**src/rtl/cube_pkg.sv**
```systemverilog
// ============================================================================
//  Module      : cube_pkg
//  Description : Shared constants for the 8x8x8 LED cube frame scheduler:
//                cube geometry, vector widths and the step-handshake state
//                encoding.
//  Revision    : 1.0 - initial release
// ============================================================================
`default_nettype none

package cube_pkg;

    localparam int CUBE_N      = 8;
    localparam int CELL_BITS   = CUBE_N * CUBE_N * CUBE_N;   // 512
    localparam int LAYER_BITS  = CUBE_N * CUBE_N;            // 64
    localparam int LAYER_SEL_W = $clog2(CUBE_N);             // 3

    // Step handshake FSM encoding
    localparam logic [1:0] ST_IDLE = 2'd0;
    localparam logic [1:0] ST_REQ  = 2'd1;
    localparam logic [1:0] ST_DONE = 2'd2;

endpackage

`default_nettype wire

```
**src/rtl/cube_scan_timer.sv**
```systemverilog
// ============================================================================
//  Module      : cube_scan_timer
//  Description : Layer scan timebase. Steps through the cube one layer per
//                LAYER_CYCLES slot, blanking the drive for the first
//                BLANK_CYCLES of each slot.
//  Ports       : clk, rst_n       - clock, async active-low reset
//                layer_sel        - registered current layer
//                layer_nxt        - value layer_sel takes at the next edge
//                layer_en         - drive enable (low during blanking)
//                frame_start      - pulse on first cycle of layer 0
//                frame_tick       - high in the last cycle of a frame, so the
//                                   next edge is the frame boundary
//  Revision    : 1.0 - initial release
// ============================================================================
`default_nettype none

module cube_scan_timer
    import cube_pkg::*;
#(
    parameter int LAYER_CYCLES = 6250,
    parameter int BLANK_CYCLES = 64
) (
    input  logic                   clk,
    input  logic                   rst_n,
    output logic [LAYER_SEL_W-1:0] layer_sel,
    output logic [LAYER_SEL_W-1:0] layer_nxt,
    output logic                   layer_en,
    output logic                   frame_start,
    output logic                   frame_tick
);

    localparam int SLOT_W = (LAYER_CYCLES > 1) ? $clog2(LAYER_CYCLES) : 1;
    localparam logic [SLOT_W-1:0]      SLOT_LAST  = SLOT_W'(LAYER_CYCLES - 1);
    localparam logic [SLOT_W-1:0]      BLANK_END  = SLOT_W'(BLANK_CYCLES);
    localparam logic [LAYER_SEL_W-1:0] LAYER_LAST = LAYER_SEL_W'(CUBE_N - 1);

    logic [SLOT_W-1:0] slot_cnt;
    logic              slot_wrap;

    assign slot_wrap  = (slot_cnt == SLOT_LAST);
    assign frame_tick = slot_wrap && (layer_sel == LAYER_LAST);
    // CUBE_N is a power of two, so the increment wraps 7 -> 0 on its own.
    assign layer_nxt  = slot_wrap ? layer_sel + LAYER_SEL_W'(1) : layer_sel;
    assign layer_en   = (slot_cnt >= BLANK_END);

    always_ff @(posedge clk or negedge rst_n) begin
        if (!rst_n) begin
            slot_cnt    <= '0;
            layer_sel   <= '0;
            frame_start <= 1'b0;
        end else begin
            slot_cnt    <= slot_wrap ? '0 : slot_cnt + SLOT_W'(1);
            layer_sel   <= layer_nxt;
            frame_start <= frame_tick;
        end
    end

endmodule

`default_nettype wire

```
**src/rtl/cube_frame_sched.sv**
```systemverilog
// ============================================================================
//  Module      : cube_frame_sched
//  Description : Scheduler between the Life simulator and the cube drive
//                path. Owns the frame buffer, scans it out layer by layer,
//                paces simulator generations through a req/ack handshake
//                and only snapshots the simulator state at frame boundaries
//                while the simulator is idle (no torn generations).
//  Ports       : Clk, Reset(active-low async)
//                Run, StepBtn, SpeedSel  - pacing controls
//                StepReq / StepAck       - simulator handshake
//                CellsIn                 - live simulator state (z*64+y*8+x)
//                LayerSel, LayerData,
//                LayerEn, FrameStart     - cube drive interface
//                GenCount                - completed generations (wraps)
//  Revision    : 1.0 - initial release
// ============================================================================
`default_nettype none

module cube_frame_sched
    import cube_pkg::*;
#(
    parameter int LAYER_CYCLES = 6250,
    parameter int BLANK_CYCLES = 64,
    parameter int BASE_FRAMES  = 125,
    parameter int GEN_W        = 16
) (
    input  logic                   Clk,
    input  logic                   Reset,
    input  logic                   Run,
    input  logic                   StepBtn,
    input  logic [1:0]             SpeedSel,
    input  logic                   StepAck,
    input  logic [CELL_BITS-1:0]   CellsIn,
    output logic                   StepReq,
    output logic [LAYER_SEL_W-1:0] LayerSel,
    output logic [LAYER_BITS-1:0]  LayerData,
    output logic                   LayerEn,
    output logic                   FrameStart,
    output logic [GEN_W-1:0]       GenCount
);

    // Large enough to hold BASE_FRAMES << 3 without wrapping.
    localparam int FC_W = $clog2(BASE_FRAMES * 8 + 1);

    logic [LAYER_SEL_W-1:0] layer_nxt;
    logic                   frame_tick;
    logic [1:0]             state;
    logic                   pend;
    logic [FC_W-1:0]        frame_cnt;
    logic [FC_W-1:0]        frame_last;
    logic                   run_fire;
    logic                   snap;
    logic [CELL_BITS-1:0]   frame;
    logic [CELL_BITS-1:0]   frame_nxt;

    cube_scan_timer #(
        .LAYER_CYCLES (LAYER_CYCLES),
        .BLANK_CYCLES (BLANK_CYCLES)
    ) u_scan (
        .clk         (Clk),
        .rst_n       (Reset),
        .layer_sel   (LayerSel),
        .layer_nxt   (layer_nxt),
        .layer_en    (LayerEn),
        .frame_start (FrameStart),
        .frame_tick  (frame_tick)
    );

    // SpeedSel is sampled live, so a change applies at the next compare.
    assign frame_last = (FC_W'(BASE_FRAMES) << SpeedSel) - FC_W'(1);
    assign run_fire   = Run && frame_tick && (frame_cnt == frame_last);

    // StepAck high in IDLE means the sim may still be writing; skip the copy.
    assign snap      = frame_tick && (state == ST_IDLE) && !StepAck;
    assign frame_nxt = snap ? CellsIn : frame;

    // Frame buffer and scan-out. LayerData is registered from the next-state
    // frame/layer so it moves on the same edge as LayerSel, including the
    // boundary edge where a fresh snapshot is taken.
    always_ff @(posedge Clk or negedge Reset) begin
        if (!Reset) begin
            frame     <= '0;
            LayerData <= '0;
        end else begin
            frame     <= frame_nxt;
            LayerData <= frame_nxt[layer_nxt*LAYER_BITS +: LAYER_BITS];
        end
    end

    // RUN pacing counter: counts frame boundaries while Run is high. It
    // clears on a fire even when the fire is dropped because a step is busy.
    always_ff @(posedge Clk or negedge Reset) begin
        if (!Reset) begin
            frame_cnt <= '0;
        end else if (!Run) begin
            frame_cnt <= '0;
        end else if (frame_tick) begin
            frame_cnt <= (frame_cnt == frame_last) ? '0 : frame_cnt + FC_W'(1);
        end
    end

    // Step handshake. A StepBtn seen while busy is remembered once (pend);
    // RUN fires while busy are simply lost.
    always_ff @(posedge Clk or negedge Reset) begin
        if (!Reset) begin
            state    <= ST_IDLE;
            StepReq  <= 1'b0;
            pend     <= 1'b0;
            GenCount <= '0;
        end else begin
            case (state)
                ST_IDLE: begin
                    if (StepBtn || run_fire || pend) begin
                        state   <= ST_REQ;
                        StepReq <= 1'b1;
                        pend    <= 1'b0;
                    end
                end
                ST_REQ: begin
                    if (StepBtn) begin
                        pend <= 1'b1;
                    end
                    if (StepAck) begin
                        state    <= ST_DONE;
                        StepReq  <= 1'b0;
                        GenCount <= GenCount + GEN_W'(1);
                    end
                end
                ST_DONE: begin
                    if (StepBtn) begin
                        pend <= 1'b1;
                    end
                    if (!StepAck) begin
                        state <= ST_IDLE;
                    end
                end
                default: begin
                    state   <= ST_IDLE;
                    StepReq <= 1'b0;
                end
            endcase
        end
    end

endmodule

`default_nettype wire

```
**config.mk**
```make
export PLATFORM = ihp-sg13g2
export DESIGN_NAME = cube_frame_sched
export DESIGN_NICKNAME = d
export VERILOG_FILES = /design/src/rtl/cube_pkg.sv /design/src/rtl/cube_scan_timer.sv /design/src/rtl/cube_frame_sched.sv
export SDC_FILE = /design/constraint.sdc
export NUM_CORES = 2
export LEC_CHECK = 0
export BUFFER_PORTS_ARGS = -buffer_cell sg13g2_buf_2
export CORE_MARGIN = 20
export CORE_UTILIZATION = 50
export CTS_BUF_LIST = sg13g2_buf_4 sg13g2_buf_8 sg13g2_buf_16
export CTS_CLUSTER_DIAMETER = 60
export DETAILED_ROUTE_END_ITERATION = 8
export GPL_ROUTABILITY_DRIVEN = 0
export PLACE_DENSITY = 0.84
export RECOVER_POWER = 50
export SLEW_MARGIN = 20
export SYNTH_ARGS = -nofsm -noshare
export SYNTH_HDL_FRONTEND = slang
export SYNTH_HIERARCHICAL = 1
export SYNTH_SLANG_ARGS = --single-unit
```
**constraint.sdc**
```tcl
create_clock -name Clk -period 2.5 [get_ports Clk]
set_input_delay 0 -clock Clk [delete_from_list [all_inputs] [get_ports Clk]]
set_output_delay 0 -clock Clk [all_outputs]
set_load 0.02 [all_outputs]
```
==> results_dict.tcl <==
set metrics [dict create \
    status "finished with violations" \
    failed_checks "fanout limit" \
    grt_pass1_wl_um 264900 \
    cts_made_buffers 103 \
    drive_above_1_share_pct 19.00 \
    ys_ff_latch 623 \
    final.min_clock_period_ns 2.408 \
    synth_flop_cell "dfrbpq_1" \
    critPathLaunchType "flip-flop" \
    end_kind "flip-flop" \
    min_from "SpeedSel[0]" \
    yosys.area.top_type_share_pct 56.41 \
    setup_viol 0 \
    yosys-top-cells-area "dfrbpq_1 56%, nand3_1 11%, o21ai_1 6.6%" \
    worstMarginPinSlew_ns 0.4586 \
    crit_fanout 7 \
    root_buffer "buf_16" \
    vias 32420 \
    synthCells 2862 \
    cp.arrival_ns 2.61 \
    yosys_warnings 4 \
    hold_viol 0 \
    cts_sinks 623 \
    io_buffers 604 \
    tap_cells 0 \
    syn_nets 3381 \
    antenna_found_initial 1 \
    grt_max_degree 17 \
    die_x_um 369.0 \
    wl_per_cell_um 42.91 \
    skew_ns 0.01613 \
    hold_ws_ns 0.1659 \
    design.core.area_um2 106700 \
    hp-class "input port to flip-flop" \
    path_depth 12 \
    worstPathCellList "nor4_2 -> nand3_1 -> nor4_2 -> and2_2 -> nand2b_1 -> nor2_2 -> buf_8 -> buf_1 -> buf_1 -> mux2_1 -> o21ai_1 -> nor4_2" \
    finalWirelength_um 187700 \
    p_leak_nw 2811 \
    cts_buffer_depth 3 \
    r2r_slack_ns 0.09 \
    r2r_start "u_scan/slot_cnt[7]" \
    row_count 86 \
    timing.final.crit_share_pct 96.30 \
    required_ns 2.70 \
    io-pin-count 605 \
    crit_top_cell "nor4_2" \
    critPathKind "flip-flop to flip-flop" \
    ant_nets 0 \
    die_area_um2 136100 \
    fillers 4099 \
    grt_usage_pct 17.35 \
    stdcell_area_um2 74280 \
    overflow 0 \
    dp_hpwl_um 109400 \
    post-route-drc-count 0 \
    hold_depth 6 \
    placed_cell_area_um2 60330 \
    cts_tree "done" \
    maxCapViolations 0 \
    ys_seq_area_share_pct 56.41 \
    htree_levels 4 \
    ys_types 35 \
    setup-tns-final_ns 0 \
    dr.pass1.iters 6 \
    path_buf_inv 3 \
    area_growth_syn_to_layout_pct 37.29 \
    final_util_pct 69.60 \
    finalMaxSlewViolations 0 \
    fin_nets 4859 \
    path_delay_family "simple AND/OR/NAND/NOR gates" \
    syn_area_um2 54110 \
    reg2reg_depth 12 \
    crit_slowest_cell "buf_1" \
    max_freq_mhz 415.4 \
    drv_fanout 1 \
    whs_endpoint "frame_cnt[7]" \
    grt_pass1_vias 30380 \
    avgViaCountPerCell 7.411 \
    first_iter_violations 3591 \
    start_util_pct 50.69 \
    maxSlewHeadroom_pct 81.71 \
    vdd_drop_max_mv 8.290 \
    synth_top_area_cell "dfrbpq_1" \
    clk_pin_slew_worst_paths_ns 0.03 \
    r2r-end "LayerData[41]" \
    powerDensity_nw_per_um2 365.8 \
    clk_latency_ns 0.35 \
    power_mw 27.17 \
    die_height_um 369.0 \
    syn_area_per_cell_um2 18.90 \
    cp_slowest_stage_delay_ns 0.26 \
]
==> worst max path at each step <==
stage,start,endpoint
after floorplan,u_scan/slot_cnt[8],LayerData[62]
after global placement,u_scan/slot_cnt[8],LayerData[55]
after detailed placement,u_scan/slot_cnt[8],LayerData[43]
after CTS,u_scan/slot_cnt[8],LayerData[45]
after global routing,u_scan/slot_cnt[9],LayerData[58]
final,u_scan/slot_cnt[7],LayerData[41]
==> stage by stage <==
stage          instances  setup WS (ns)
4_1_cts             4367        0.04955
6_report            4375        0.09249
2_1_floorplan       2862         0.5898
3_5_place_dp        3712       -0.08851
5_1_grt             4375       -0.02367
3_3_place_gp        3711         0.1556
==> state kept, by name, summed over array words and instances, names as in the netlist <==
| register | cells |
|---|---|
| u_scan/frame_start | 1 |
| StepReq | 1 |
| state | 2 |
| u_scan/layer_sel | 3 |
| frame_cnt | 10 |
| GenCount | 16 |
| u_scan/slot_cnt | 13 |
| pend | 1 |
| LayerData | 64 |
| frame | 512 |
==> report_power, final <==
group	switching [mW]	internal, mW
clock network	3.55	7.02
logic	1.86	1.10
registers	0.0610	13.6
==> logic make-up (layout without fill, tap and decap cells) <==
kind of cell	after synthesis	in the layout	synth area share (%)
xor gates and xnor gates	37	37	0.9926
buffers and inverters	266	1778	6.556
muxes	192	192	6.439
other	0	1	0
AOI/OAI and AO/OA	405	405	6.814
DFF	623	623	56.41
and+or+nand+nor	1339	1339	22.79
==> tightest hold or removal path: cells and delay by family <==
kind                   cells  cell delay, ns
buffers and inverters      1            0.07
AOI/OAI and AO/OA          3            0.22
and+or+nand+nor            2            0.17
==> placed cells by master, fill, tap and decap left out, types with 8 or more instances in the layout <==
cell type,count
buf_4,16
buf_1,488
inv_1,22
nor3_1,13
buf_16,116
and2_1,9
mux2_1,192
nand3_1,650
a21oi_1,9
xor2_1,14
nand4_1,77
nor2b_1,8
nand2_1,338
nor2_1,145
dlygate4sd3_1,515
o21ai_1,391
dfrbpq_1,623
buf_8,34
xnor2_1,23
buf_2,581
nor4_2,67
==> synthesized netlist by cell type (23+ instances only) <==
library cell,number
buf_1,58
buf_2,76
buf_4,54
buf_8,61
dfrbpq_1,623
mux2_1,192
nand2_1,338
nand3_1,650
nand4_1,77
nor2_1,146
nor4_2,65
o21ai_1,391
xnor2_1,23
==> repair_timing <==
| action | in CTS | in global routing |
|---|---|---|
| resized for setup | 1 | 21 |
| endpoints found under the setup margin | 17 | 41 |
| endpoints found under the hold margin | 584 | 0 |
| pin swaps | 1 | 11 |
| hold buffers | 515 | 0 |
| setup buffers | 1 | 7 |
==> per-layer routing <==
metal | routed length [µm] | GRT usage (%) | vias to the layer above
Metal5 | 581 | 0.09442 | -
Metal4 | 26480 | 4.046 | 65
Metal3 | 69860 | 22.59 | 3024
Metal2 | 90810 | 45.47 | 15710
Metal1 | - | - | 13630
==> final cells by class <==
class	count	area, µm²	share of cell area [%]
Inverter	14	78.02	0.1050
Clock buffer	125	5474	7.369
Sequential cell	623	30520	41.09
Clock inverter	14	88.91	0.1197
Antenna cell	1	5.443	0.007328
Multi-Input combinational cell	1973	20070	27.02
Timing Repair Buffer	1625	18040	24.29
Note: power is estimated with default switching activity, not from simulation.
